## src/rtl/gray2bin_tracker.sv

```systemverilog
// -----------------------------------------------------------------------------
// gray2bin_tracker
//
// Captures a Gray-coded position sample, decodes it to binary one cycle later
// and tracks single-step movement of the decoded value in an 8-bit signed
// position accumulator. Steps of more than one code are flagged as illegal and
// park the tracker in an ERROR state until err_clr is asserted.
//
// Optional feature macro: GRAY_ERR_CNT_EN
//   defined   -> err_cnt counts illegal steps, saturating at 255
//   undefined -> err_cnt is tied to 0 and no counter exists
//
// Parameters:
//   W         Gray/binary code width (2..8)
//
// Ports:
//   clk       input   single clock, rising-edge active
//   rst_n     input   asynchronous active-low reset
//   g         input   Gray-coded sample [W-1:0]
//   g_valid   input   g is valid this cycle
//   err_clr   input   leave ERROR state (ignored elsewhere)
//   b         output  registered decoded binary value [W-1:0]
//   b_valid   output  one-cycle pulse when b and tracking outputs update
//   pos       output  two's-complement position accumulator [7:0]
//   dir       output  direction of last legal step, 1 = up
//   step_err  output  one-cycle pulse on an illegal step
//   err_cnt   output  illegal-step count [7:0]
// -----------------------------------------------------------------------------
module gray2bin_tracker #(
    parameter int W = 4
) (
    input  logic         clk,
    input  logic         rst_n,
    input  logic [W-1:0] g,
    input  logic         g_valid,
    input  logic         err_clr,
    output logic [W-1:0] b,
    output logic         b_valid,
    output logic [7:0]   pos,
    output logic         dir,
    output logic         step_err,
    output logic [7:0]   err_cnt
);

    typedef enum logic [1:0] {
        IDLE  = 2'd0,
        TRACK = 2'd1,
        ERROR = 2'd2
    } state_t;

    localparam logic [W-1:0] STEP_UP   = W'(1);
    localparam logic [W-1:0] STEP_DOWN = {W{1'b1}};

    state_t       state_q;
    logic [W-1:0] sample_q;
    logic         pending_q;
    logic [W-1:0] refVal_q;
    logic [W-1:0] bin_q;
    logic         binValid_q;
    logic [7:0]   pos_q;
    logic         dir_q;
    logic         stepErr_q;

    logic [W-1:0] binDec;
    logic [W-1:0] delta;
    logic         stepIllegal;

    // Input register: pending_q marks that sample_q holds a sample still to
    // be decoded, so an in-flight sample is dropped by reset.
    always_ff @(posedge clk or negedge rst_n) begin
        if (!rst_n) begin
            sample_q  <= '0;
            pending_q <= 1'b0;
        end else begin
            pending_q <= g_valid;
            if (g_valid) begin
                sample_q <= g;
            end
        end
    end

    // Gray to binary: each binary bit is the XOR of all Gray bits at and
    // above its position.
    for (genvar i = 0; i < W; i++) begin : g_decode
        assign binDec[i] = ^(sample_q >> i);
    end

    // Modular difference; wrap-around steps fall out of the W-bit subtraction.
    assign delta       = binDec - refVal_q;
    assign stepIllegal = pending_q && (state_q == TRACK) &&
                         (delta != '0) && (delta != STEP_UP) && (delta != STEP_DOWN);

    // Tracking FSM with registered outputs. b keeps following the decoded
    // samples in every state; only the position tracking depends on state.
    always_ff @(posedge clk or negedge rst_n) begin
        if (!rst_n) begin
            state_q    <= IDLE;
            refVal_q   <= '0;
            bin_q      <= '0;
            binValid_q <= 1'b0;
            pos_q      <= 8'd0;
            dir_q      <= 1'b0;
            stepErr_q  <= 1'b0;
        end else begin
            binValid_q <= pending_q;
            stepErr_q  <= 1'b0;
            if (pending_q) begin
                bin_q <= binDec;
            end
            case (state_q)
                IDLE: begin
                    if (pending_q) begin
                        refVal_q <= binDec;
                        state_q  <= TRACK;
                    end
                end
                TRACK: begin
                    if (pending_q) begin
                        refVal_q <= binDec;
                        if (delta == STEP_UP) begin
                            pos_q <= pos_q + 8'd1;
                            dir_q <= 1'b1;
                        end else if (delta == STEP_DOWN) begin
                            pos_q <= pos_q - 8'd1;
                            dir_q <= 1'b0;
                        end else if (stepIllegal) begin
                            stepErr_q <= 1'b1;
                            state_q   <= ERROR;
                        end
                    end
                end
                ERROR: begin
                    // A decode arriving together with err_clr is not used as a
                    // reference; the next sample after IDLE re-seeds instead.
                    if (err_clr) begin
                        state_q <= IDLE;
                    end
                end
                default: begin
                    state_q <= IDLE;
                end
            endcase
        end
    end

`ifdef GRAY_ERR_CNT_EN
    logic [7:0] errCnt_q;

    // Counts in step with step_err so both become visible on the same cycle.
    always_ff @(posedge clk or negedge rst_n) begin
        if (!rst_n) begin
            errCnt_q <= 8'd0;
        end else if (stepIllegal && (errCnt_q != 8'hFF)) begin
            errCnt_q <= errCnt_q + 8'd1;
        end
    end

    assign err_cnt = errCnt_q;
`else
    assign err_cnt = 8'd0;
`endif

    assign b        = bin_q;
    assign b_valid  = binValid_q;
    assign pos      = pos_q;
    assign dir      = dir_q;
    assign step_err = stepErr_q;

endmodule

```

## config.mk

```make
export PLATFORM = ihp-sg13g2
export DESIGN_NAME = gray2bin_tracker
export DESIGN_NICKNAME = d
export VERILOG_FILES = /design/src/rtl/gray2bin_tracker.sv
export SDC_FILE = /design/constraint.sdc
export NUM_CORES = 1
export LEC_CHECK = 0
export ABC_AREA = 1
export BUFFER_PORTS_ARGS = -buffer_cell sg13g2_buf_2
export CELL_PAD_IN_SITES_DETAIL_PLACEMENT = 0
export CELL_PAD_IN_SITES_GLOBAL_PLACEMENT = 1
export CORE_AREA = 18 18 102 105
export DETAILED_ROUTE_END_ITERATION = 8
export DIE_AREA = 0 0 120 123
export GPL_ROUTABILITY_DRIVEN = 0
export PLACE_DENSITY_LB_ADDON = 0.1
export SETUP_SLACK_MARGIN = 0.05
export SLEW_MARGIN = 20
export SYNTH_ARGS = -nofsm -noshare
export SYNTH_HDL_FRONTEND = slang
export SYNTH_SLANG_ARGS = --single-unit
```

## constraint.sdc

```tcl
create_clock -name clk -period 1.8 [get_ports clk]
set_input_delay 0.36 -clock clk [delete_from_list [all_inputs] [get_ports clk]]
set_output_delay 0.36 -clock clk [all_outputs]
set_load 0.005 [all_outputs]
```

; ---- Word level (Yosys, flattened, before mapping)
; Index checks and enable logic that the tools add are counted.
[op_classes]
n_addsub = 3
n_eq_ne = 12
muxes = 16
n_reduce_logical = 15
[ops]
columns = operator, n
row1 = 8-bit 2-to-1 mux, 2
row2 = 4-bit parity, 4
row3 = 2-bit 2-to-1 mux, 6
row4 = 2-bit != test (second input constant), 6
row5 = 8-bit by 1-bit adder with 8-bit output (second input constant), 1
row6 = 8-bit by 1-bit subtractor with 8-bit output (second input constant), 1
row7 = 1-bit 2-to-1 mux, 7
row8 = 2-bit case mux with 3 select lines, 1
row9 = 6-bit AND reduction, 1
row10 = 4-bit by 1-bit equality test with 1-bit output (second input constant), 1
row11 = 4-bit equality test (second input constant), 1
row12 = 1-bit logical AND, 4
row13 = 4-bit by 1-bit != test with 1-bit output (second input constant), 1
row14 = 4-bit != test (second input constant), 1
row15 = 4-bit nonzero test, 1
row16 = 4-bit subtractor, 1
row17 = 3-bit AND reduction, 1
row18 = 2-bit by 1-bit equality test with 1-bit output (second input constant), 1
row19 = 2-bit equality test (second input constant), 1
row20 = 2-bit zero test, 1
row21 = 2-bit AND reduction, 1
row22 = 2-bit nonzero test, 1
row23 = 2-bit OR reduction, 1
[totals]
register_bits = 26
inputBits = 8
out_inout_bits = 23
word_cells = 55

; ---- Logic depth before layout (Yosys ltp)
; Gate-level depths: netlist of run 1.
[logic_depth]
depth_word = 11
depth_mapped = 23
ltp_nobuf = 23

; ---- Least setup slack after synthesis of run 1
; Ideal clock, no wire load.
[synth_path]
path_type = register -> register
from = register sample_q[2]
to = register pos_q[6] (netlist: pos[6])
setup_ps = 130
arrival_ps = 1806
t_required_ps = 1670
path_slack_ps = -136
stages_incl_launch_ff = 22
path_buffers = 0
period_less_slack_ps = 1936
path_cell_list = dfrbpq_1 inv_8 nand2_2 nand2_2 nand2_2 nand2_2 xnor2_1 nand2_2 nand2_2 xor2_1 nand2_1 nor3_2 nor2_2 a21oi_2 nand2_2 nand3_1 nand3_1 nand3_1 nand2_1 nand2_1 nand3_1 o21ai_1
[synth_between]
elab_chain_len = 5
word_cells_on_any_way = 9
cone_classes = add/sub: 1 / eq/ne: 2 / mux: 1 / reduce/logical: 5
[synth_lines]
columns = element, line
row1 = start: declaration, 55  ; logic [W-1:0] sample_q;
row2 = start signal: assignment, 77  ; sample_q <= g;
row3 = 4-bit parity, 85  ; assign binDec[i] = ^(sample_q >> i);
row4 = 4-bit subtractor (*), 89  ; assign delta = binDec - refVal_q;
row5 = 4-bit by 1-bit equality test with 1-bit output / 4-bit equality test (equally long branches), "120, 123"
row6 = 2-bit nonzero test (no source line), n/a
row7 = 3-bit AND reduction (no source line), n/a
row8 = end signal: assignment, 121  ; pos_q <= pos_q + 8'd1;
row9 = end signal: assignment, 124  ; pos_q <= pos_q - 8'd1;
row10 = end: declaration, 60  ; logic [7:0] pos_q;
; Mark *: on every way between the ends. The rest lies on a longest branch, timed or not.
; A chain may end at the register's enable or synchronous reset.

; ---- Final worst setup path of run 1
; Ends and elaborated chain as after synthesis.

==> out/results.ini, run 1 <==
[clocking]
htree_levels=2
clk_latency_ns=0.19
cts_sinks=26
root_buffer=buf_4
cts_buffers=5
cts.clk_slew.worst_paths_ns=0.05
clock_path_buffers=2
ctsHoldBuffers=0
cts_tree=done

[sta]
fin_crit_ns=1.98
setup_viol=6
fin_crit_sh=1.10
fin_ws_ns=-0.182
tns_ns=-0.574
slew-limit-headroom=0.906
report.final.slew_viol_count=0
rsz0062_at_grt=true
fmax_ghz=0.505
drv_fanout=0
skew_ns=0.00226
hold_viol_final=0
worst_slew_pin_slew_ns=0.236

[floorplan]
die_w_um=120
nWellTaps=0
die_y_um=123
start_util=0.386
core_area_um2=6950
ios=31
die_area_um2=14800
rows=22

[global_route]
grt_pass1_wl_um=7940
grt_use_total=0.0476
grt_max_degree=9
antenna_found_initial=0
grt.overflow.total=0
first_global_vias=1341

[power]
ir_worst_vdd_v=0.00471
power_per_cell_area_nw_per_um2=709
cellLeakagePower_nw=235
p_total_w=0.00243

[drt]
via_per_inst=4.97
drt_iter0_drc=46
wire_per_inst_um=18.0
dr_total_vias=1337
antenna_left=0
wirelength_um=4850
drc=0
dr.pass1.iters=4

[synth]
synth_area_leader_cell=dfrbpq_1
netlist_area_um2=2680
yosysWarnings=1
synth.ff_latch_count=26
netlist_instances=187
synth.area.top_cells=dfrbpq_1, nand2_1, nor2_1
synth_ff_type=dfrbpq_1
syn_avg_cell_area_um2=14.3
yosysSeqAreaShare=0.475
ys_types=24
synth_top_area_share=0.475

[layout]
diodes=0
register_area_um2=1280
final_net_count=276
fillers=427
postLayoutCoreUtil=0.493
synthToLayoutAreaGrowth_pct=27.6
stdcell_count=269
layout-drive-gt1-share=0.216
multi_input_area_um2=1200

[critical_path]
cp_num_buf_inv=2
cp.arrival_ns=2.05
critPathRequiredTime_ns=1.87
timing.rr.start=sample_q[2]$_DFFE_PN0P_
ff2ff_setup_slack_ns=-0.18
worst_setup_path_end_kind=flop
cp-start-kind=flop
cp_slowest_cell=dfrbpq_2
path_cells=inv_8 -> nand2_2 -> nand2_2 -> nand2_2 -> nand2_2 -> nand2_2 -> nand3_1 -> nand2_2 -> nand3_1 -> nand3_1 -> nand2_2 -> nor3_2 -> buf_8 -> nand2b_1 -> nand3_1 -> nand3_1 -> nand3_1 -> nand2_1 -> nand2_1 -> nand3_1 -> o21ai_1
slowest_delay_ns=0.23
startpoint=sample_q[2]$_DFFE_PN0P_
crit_family=simple AND/OR/NAND/NOR gates
reg2regPathDepth=21
rr_endpoint=pos[6]$_DFFE_PN0P_
path_max_fanout=5
critical_path_class=flop to flop

[placed_design]
dp_cells=251
place_ws_ns=-0.146
io_buffers=22
place_hpwl_um=3830

[hold_path]
whs_path_depth=1
holdPathEnd=pending_q$_DFF_PN0_
hold_start=g_valid
hold_path.class=input pin to flop

[job]
maxCapViolCount=0

[run_status]
violations=negative setup slack
status=complete, but fails checks

==> stage by stage <==
stage               area, um^2  hold slack [ns]
floorplan                 2740            0.191
global placement          3190            0.285
detailed placement        3190            0.286
CTS                       3360            0.243
global route              3420            0.231
finish                    3420            0.252
==> logic make-up after synthesis <==
kind of cell | Yosys count | share of synthesized area
compound gates | 23 | 0.0798
flops | 26 | 0.475
xor+xnor | 13 | 0.0704
other cells | 1 | 0.00271
simple gates | 91 | 0.291
buf+inv | 33 | 0.0812
==> registers in the layout, indices dropped and copies added (netlist names) <==
| name | count |
|---|---|
| pos | 8 |
| b | 4 |
| refVal_q | 4 |
| sample_q | 4 |
| state_q | 2 |
| b_valid | 1 |
| dir | 1 |
| pending_q | 1 |
| step_err | 1 |
==> cells in the final DEF, fill, tap and decap left out <==
cell	instances
nor2b_1	2
inv_1	22
buf_8	3
buf_1	50
inv_2	1
or2_2	1
nand2_1	27
dfrbpq_2	2
dfrbpq_1	24
nand4_1	2
nor2_1	20
nor2_2	1
xnor2_1	9
o21ai_1	9
nor3_2	1
nand2b_1	2
a21oi_2	1
inv_4	1
tielo	8
xor2_1	4
nand3b_1	3
buf_2	25
a21oi_1	13
inv_8	1
nand2_2	16
nand3_1	15
buf_4	5
nor3_1	1
==> worst max-delay path by stage <==
stage | end | depth (start not counted)
2_1_floorplan | pos[6]$_DFFE_PN0P_ | 22
3_3_place_gp | pos[6]$_DFFE_PN0P_ | 20
3_5_place_dp | pos[6]$_DFFE_PN0P_ | 20
4_1_cts | pos[6]$_DFFE_PN0P_ | 20
5_1_grt | pos[6]$_DFFE_PN0P_ | 20
6_report | pos[6]$_DFFE_PN0P_ | 21
==> what timing repair did <==
action	4_1_cts	5_1_grt
setup buffers	5	5
resized for setup	8	4
pin swaps	7	10
setup endpoints to repair	9	9
==> metal layers <==
layer	global-route usage	up-vias	wire length (um)
Metal2	0.118	563	2700
Metal1	-	762	-
Metal4	0	0	40
Metal5	0	-	0
Metal3	0.0767	12	2110
==> power breakdown <==
group | internal (W) | switching, W
sequential | 0.00101 | 0.0000904
clock | 0.000112 | 0.000128
combinational | 0.000540 | 0.000545
total | 0.00166 | 0.000763
==> cell usage after synthesis (2+ instances only) <==
master	count
nand2_1	31
dfrbpq_1	26
inv_1	20
nor2_1	20
nand3_1	15
a21oi_1	13
nand2_2	12
buf_1	10
o21ai_1	9
xnor2_1	9
xor2_1	4
nand3b_1	3
nand2b_1	2
nand4_1	2
nor2b_1	2
==> final cells by class <==
class	count	area share
sequential	26	0.373
multi-input combinational	127	0.350
timing repair buffer	77	0.191
inverter	23	0.0424
clock buffer	6	0.0233
tie	8	0.0170
clock inverter	2	0.00318
(Power assumes the default switching activity.)
==> inputs of run 2 (changes only) <==
Settings changed: CTS_CLUSTER_SIZE set to 7, RECOVER_POWER set to 100.
==> out/results.ini, run 2 (synthesis gave the netlist of run 1 again) <==
[placed_design]
placedInstanceArea_um2=3190
dp_cells=251
io_buffers=22
place_hpwl_um=3830
place_ws_ns=-0.146

[layout]
layout_commonest_cell=buf_1
layout-drive-gt1-share=0.178
final_net_count=276
synthToLayoutAreaGrowth_pct=26.9
largest_reg_flops=8
design_area_um2=3400
fillers=431
multi_input_area_um2=1200
postLayoutCoreUtil=0.490
diodes=0
stdcell_count=269
register_area_um2=1280
final_cell_mix=buf_1, nand2_1, dfrbpq_1, inv_1, nor2_1

[drt]
dr.pass1.iters=4
via_per_inst=4.97
wire_per_inst_um=18.0
drc=0
antenna_left=0
wirelength_um=4840
drt_iter0_drc=54
dr_total_vias=1336

[clocking]
cts_sinks=26
cts_buffers=5
htree_levels=2
clock_path_buffers=2
cts_tree=done
cts.clk_slew.worst_paths_ns=0.05
root_buffer=buf_4
ctsHoldBuffers=0
clk_latency_ns=0.19

[global_route]
first_global_vias=1341
grt.overflow.total=0
grt_max_degree=9
antenna_found_initial=0
grt_use_total=0.0476
grt_pass1_wl_um=7940

[sta]
worst_slew_pin_slew_ns=0.236
slew-limit-headroom=0.906
rsz0062_at_grt=true
hold_viol_final=0
tns_ns=-0.577
report.final.slew_viol_count=0
setup_viol=6
fin_crit_ns=1.98
drv_fanout=0
skew_ns=0.00326
fmax_ghz=0.504
fin_ws_ns=-0.182
fin_crit_sh=1.10

[critical_path]
ff2ff_setup_slack_ns=-0.18
cp.arrival_ns=2.05
timing.rr.start=sample_q[2]$_DFFE_PN0P_
cp-start-kind=flop
critPathRequiredTime_ns=1.87
startpoint=sample_q[2]$_DFFE_PN0P_
critical_path_class=flop to flop
worst_setup_path_end_kind=flop
path_max_fanout=5

[hold_path]
hold_start=g_valid
hold_path.class=input pin to flop

[floorplan]
ios=31
nWellTaps=0
start_util=0.386
core_area_um2=6950
die_w_um=120
rows=22
die_area_um2=14800
die_y_um=123

[power]
power_per_cell_area_nw_per_um2=709
cellLeakagePower_nw=235
ir_worst_vdd_v=0.00461

[run_status]
violations=negative setup slack
status=complete, but fails checks

[job]
maxCapViolCount=0

==> run 2: per-stage QoR <==
| stage | hold slack (ns) | total power, W |
|---|---|---|
| global placement | 0.285 | 0.00209 |
| detailed placement | 0.286 | 0.00211 |
| finish | 0.250 | 0.00241 |
| CTS | 0.243 | 0.00241 |
| global route | 0.231 | 0.00261 |
| floorplan | 0.191 | 0.00172 |
==> run 2: worst max-delay path: stages, from the launching register on <==
cell and delay (ns):
dfrbpq_2 0.23, inv_8 0.03, nand2_2 0.04, nand2_2 0.05, nand2_2 0.04, nand2_2 0.07
nand2_2 0.04, nand3_1 0.11, nand2_2 0.06, nand3_1 0.13, nand3_1 0.09, nand2_2 0.07
nor3_2 0.18, buf_8 0.13, nand2b_1 0.07, nand3_1 0.07, nand3_1 0.12, nand3_1 0.08
nand2_1 0.05, nand2_1 0.04, nand3_1 0.09, o21ai_1 0.06
==> run 2: worst paths after layout <==
kind	endpoint	cells after the start
worst max-delay path	pos[6]$_DFFE_PN0P_	21
worst min register to register	dir$_DFFE_PN0P_	2
min in group asynchronous	state_q[1]$_DFFE_PN0P_	1
max in group asynchronous	refVal_q[0]$_DFFE_PN0P_	2
worst max register to register	pos[6]$_DFFE_PN0P_	21
worst min-delay path	pending_q$_DFF_PN0_	1
==> run 2: power breakdown <==
part           total, W  internal [W]  switching [W]
registers       0.00110       0.00101      0.0000897
clock network  0.000241      0.000112       0.000129
logic           0.00107      0.000529       0.000544
==> run 2: per-layer routing <==
metal	track usage	vias to the layer above	routed length [um]
Metal4	0	0	40
Metal2	0.118	561	2690
Metal1	-	763	-
Metal5	0	-	0
Metal3	0.0767	12	2110
==> run 2: cell type report <==
cell class	instances	share of cell area
sequential	26	0.375
multi-input combinational	127	0.352
inverter	23	0.0426
timing repair buffer	77	0.187
tie	8	0.0171
clock inverter	2	0.00320
clock buffer	6	0.0235
==> run 2: repair_timing <==
action,in CTS,in global routing
setup buffers,5,5
pin swaps,7,10
endpoints found under the setup margin,9,9
gates resized for setup,8,4
==> inputs of run 3 (changes only) <==
Settings changed: ABC_AREA 1 to 0, CORE_AREA 18 18 102 105 to 18 18 103 106, DIE_AREA 0 0 120 123 to 0 0 121 124.
==> out/results.ini, run 3 <==
[sta]
fin_crit_sh=0.920
slew-limit-headroom=0.892
tns_ns=0
worst_slew_pin_slew_ns=0.272
fin_hold_ws_ns=0.279
rsz0062_at_grt=false
fmax_ghz=0.604
hold_viol_final=0
setup_viol=0
report.final.slew_viol_count=0
fin_ws_ns=0.145
skew_ns=0.00466
fin_crit_ns=1.66
drv_fanout=0

[critical_path]
critical_path_class=flop to flop
worst_setup_path_end_kind=flop
critPathRequiredTime_ns=1.87
cp.arrival_ns=1.72
cp-start-kind=flop
path_max_fanout=8

[placed_design]
io_buffers=22
dp_cells=197
placedInstanceArea_um2=3000
place_ws_ns=0.166
place_hpwl_um=3710

[run_status]
status=finished clean

[floorplan]
rows=23
die_y_um=124
ios=31
core_area_um2=7340
start_util=0.378
die_w_um=121
die_area_um2=15000
nWellTaps=0

[power]
ir_worst_vdd_v=0.00565
power_per_cell_area_nw_per_um2=663
cellLeakagePower_nw=276

[clocking]
clock_path_buffers=2
cts.clk_slew.worst_paths_ns=0.05
cts_buffers=5
clk_latency_ns=0.19
cts_sinks=26
ctsHoldBuffers=0
cts_tree=done
root_buffer=buf_4
htree_levels=2

[global_route]
grt_use_total=0.0450
antenna_found_initial=0
grt_pass1_wl_um=7600
first_global_vias=1229
grt_max_degree=9
grt.overflow.total=0

[layout]
stdcell_count=207
design_area_um2=3070
multi_input_area_um2=1320
synthToLayoutAreaGrowth_pct=10.3
layout_commonest_cell=buf_1
register_area_um2=1280
final_net_count=215
largest_reg_flops=8
layout-drive-gt1-share=0.0870
diodes=0
fillers=478
final_cell_mix=buf_1, dfrbpq_1, nand2_1, xnor2_1

[synth]
synth.ff_latch_count=26
synth_top_area_share=0.458
synth_area_leader_cell=dfrbpq_1
syn_avg_cell_area_um2=16.4
yosysSeqAreaShare=0.458
netlist_instances=169
ys_types=25
netlist_area_um2=2780
yosysWarnings=1
synth.top_cells.by_count=dfrbpq_1, nand2_1, xnor2_1
synthMostInstantiatedCell=dfrbpq_1
synth.area.top_cells=dfrbpq_1, xnor2_1, mux2_1
synth_ff_type=dfrbpq_1

[drt]
antenna_left=0
wirelength_um=4770
wire_per_inst_um=23.1
drt_iter0_drc=101
drc=0
dr.pass1.iters=4
via_per_inst=5.72
dr_total_vias=1185

[hold_path]
hold_path.class=flop to flop

[job]
maxCapViolCount=0

## run 3: cell count changes after synthesis, moves of 4 or more
cell / previous run / this run
a221oi_1: 0 / 4
xnor2_1: 9 / 14
nand2_1: 31 / 17
nor3_1: 1 / 9
a21oi_1: 13 / 9
nand3_1: 15 / 4
inv_1: 20 / 8
nor2_1: 20 / 10
buf_4: 0 / 5
nand2_2: 12 / 0
nor2b_1: 2 / 6
mux2_2: 0 / 4
and2_1: 0 / 8
mux2_1: 0 / 9
## run 3: repair_timing
item / 4_1_cts / 5_1_grt
setup buffers: 0 / 3
setup endpoints to repair: 0 / 8
gates resized for setup: 0 / 3
## run 3: per-stage QoR
stage                     power [W]  utilization
final                       0.00203        0.417
after global routing        0.00218        0.417
after CTS                   0.00208        0.419
after detailed placement    0.00184        0.408
after global placement      0.00184        0.408
after floorplan             0.00164            -
## run 3: path summary, 6_finish.rpt
kind / endpoint / start / slack, ns / cells after the start
min: pos[7]$_DFFE_PN0P_ / pos[7]$_DFFE_PN0P_ / 0.28 / 1
min in group asynchronous: pos[1]$_DFFE_PN0P_ / rst_n / 0.42 / 1
min reg2reg: pos[7]$_DFFE_PN0P_ / pos[7]$_DFFE_PN0P_ / 0.28 / 1
max in group asynchronous: b[1]$_DFFE_PN0P_ / rst_n / 0.94 / 3
max: pos[2]$_DFFE_PN0P_ / sample_q[2]$_DFFE_PN0P_ / 0.14 / 10
max reg2reg: pos[2]$_DFFE_PN0P_ / sample_q[2]$_DFFE_PN0P_ / 0.14 / 10
## run 3: worst max-delay path: stages, from the launching register on
cell	delay, ns
dfrbpq_1	0.23
xor2_1	0.23
buf_1	0.13
mux2_1	0.17
a221oi_1	0.17
a21oi_2	0.07
nand3_1	0.07
buf_2	0.15
mux2_1	0.18
nand2_1	0.05
xnor2_1	0.09
## run 3: routing by layer
metal	track usage	vias up	wire [um]
Metal4	0.00184	0	87
Metal1	-	651	-
Metal3	0.0696	18	2020
Metal2	0.113	516	2670
Metal5	0	-	0
## run 3: layout make-up
type	count	area share
Clock inverter	2	0.00355
Sequential cell	26	0.416
Clock buffer	5	0.0237
Inverter	8	0.0142
Tie cell	8	0.0189
Multi-Input combinational cell	120	0.430
Timing Repair Buffer	38	0.0941
## run 3: cells by family (layout without fill, tap and decap cells)
family	Yosys count	in the layout	share of synthesized area
other cells	1	8	0.00261
flops	26	26	0.458
xor+xnor	19	19	0.0992
mux	13	13	0.0875
compound gates	28	28	0.105
simple gates	60	60	0.182
buf+inv	22	53	0.0653
## run 3: report_power, final
group / switching [W] / internal (W)
sequential: 0.000119 / 0.00103
combinational: 0.000331 / 0.000330
clock: 0.000120 / 0.000106
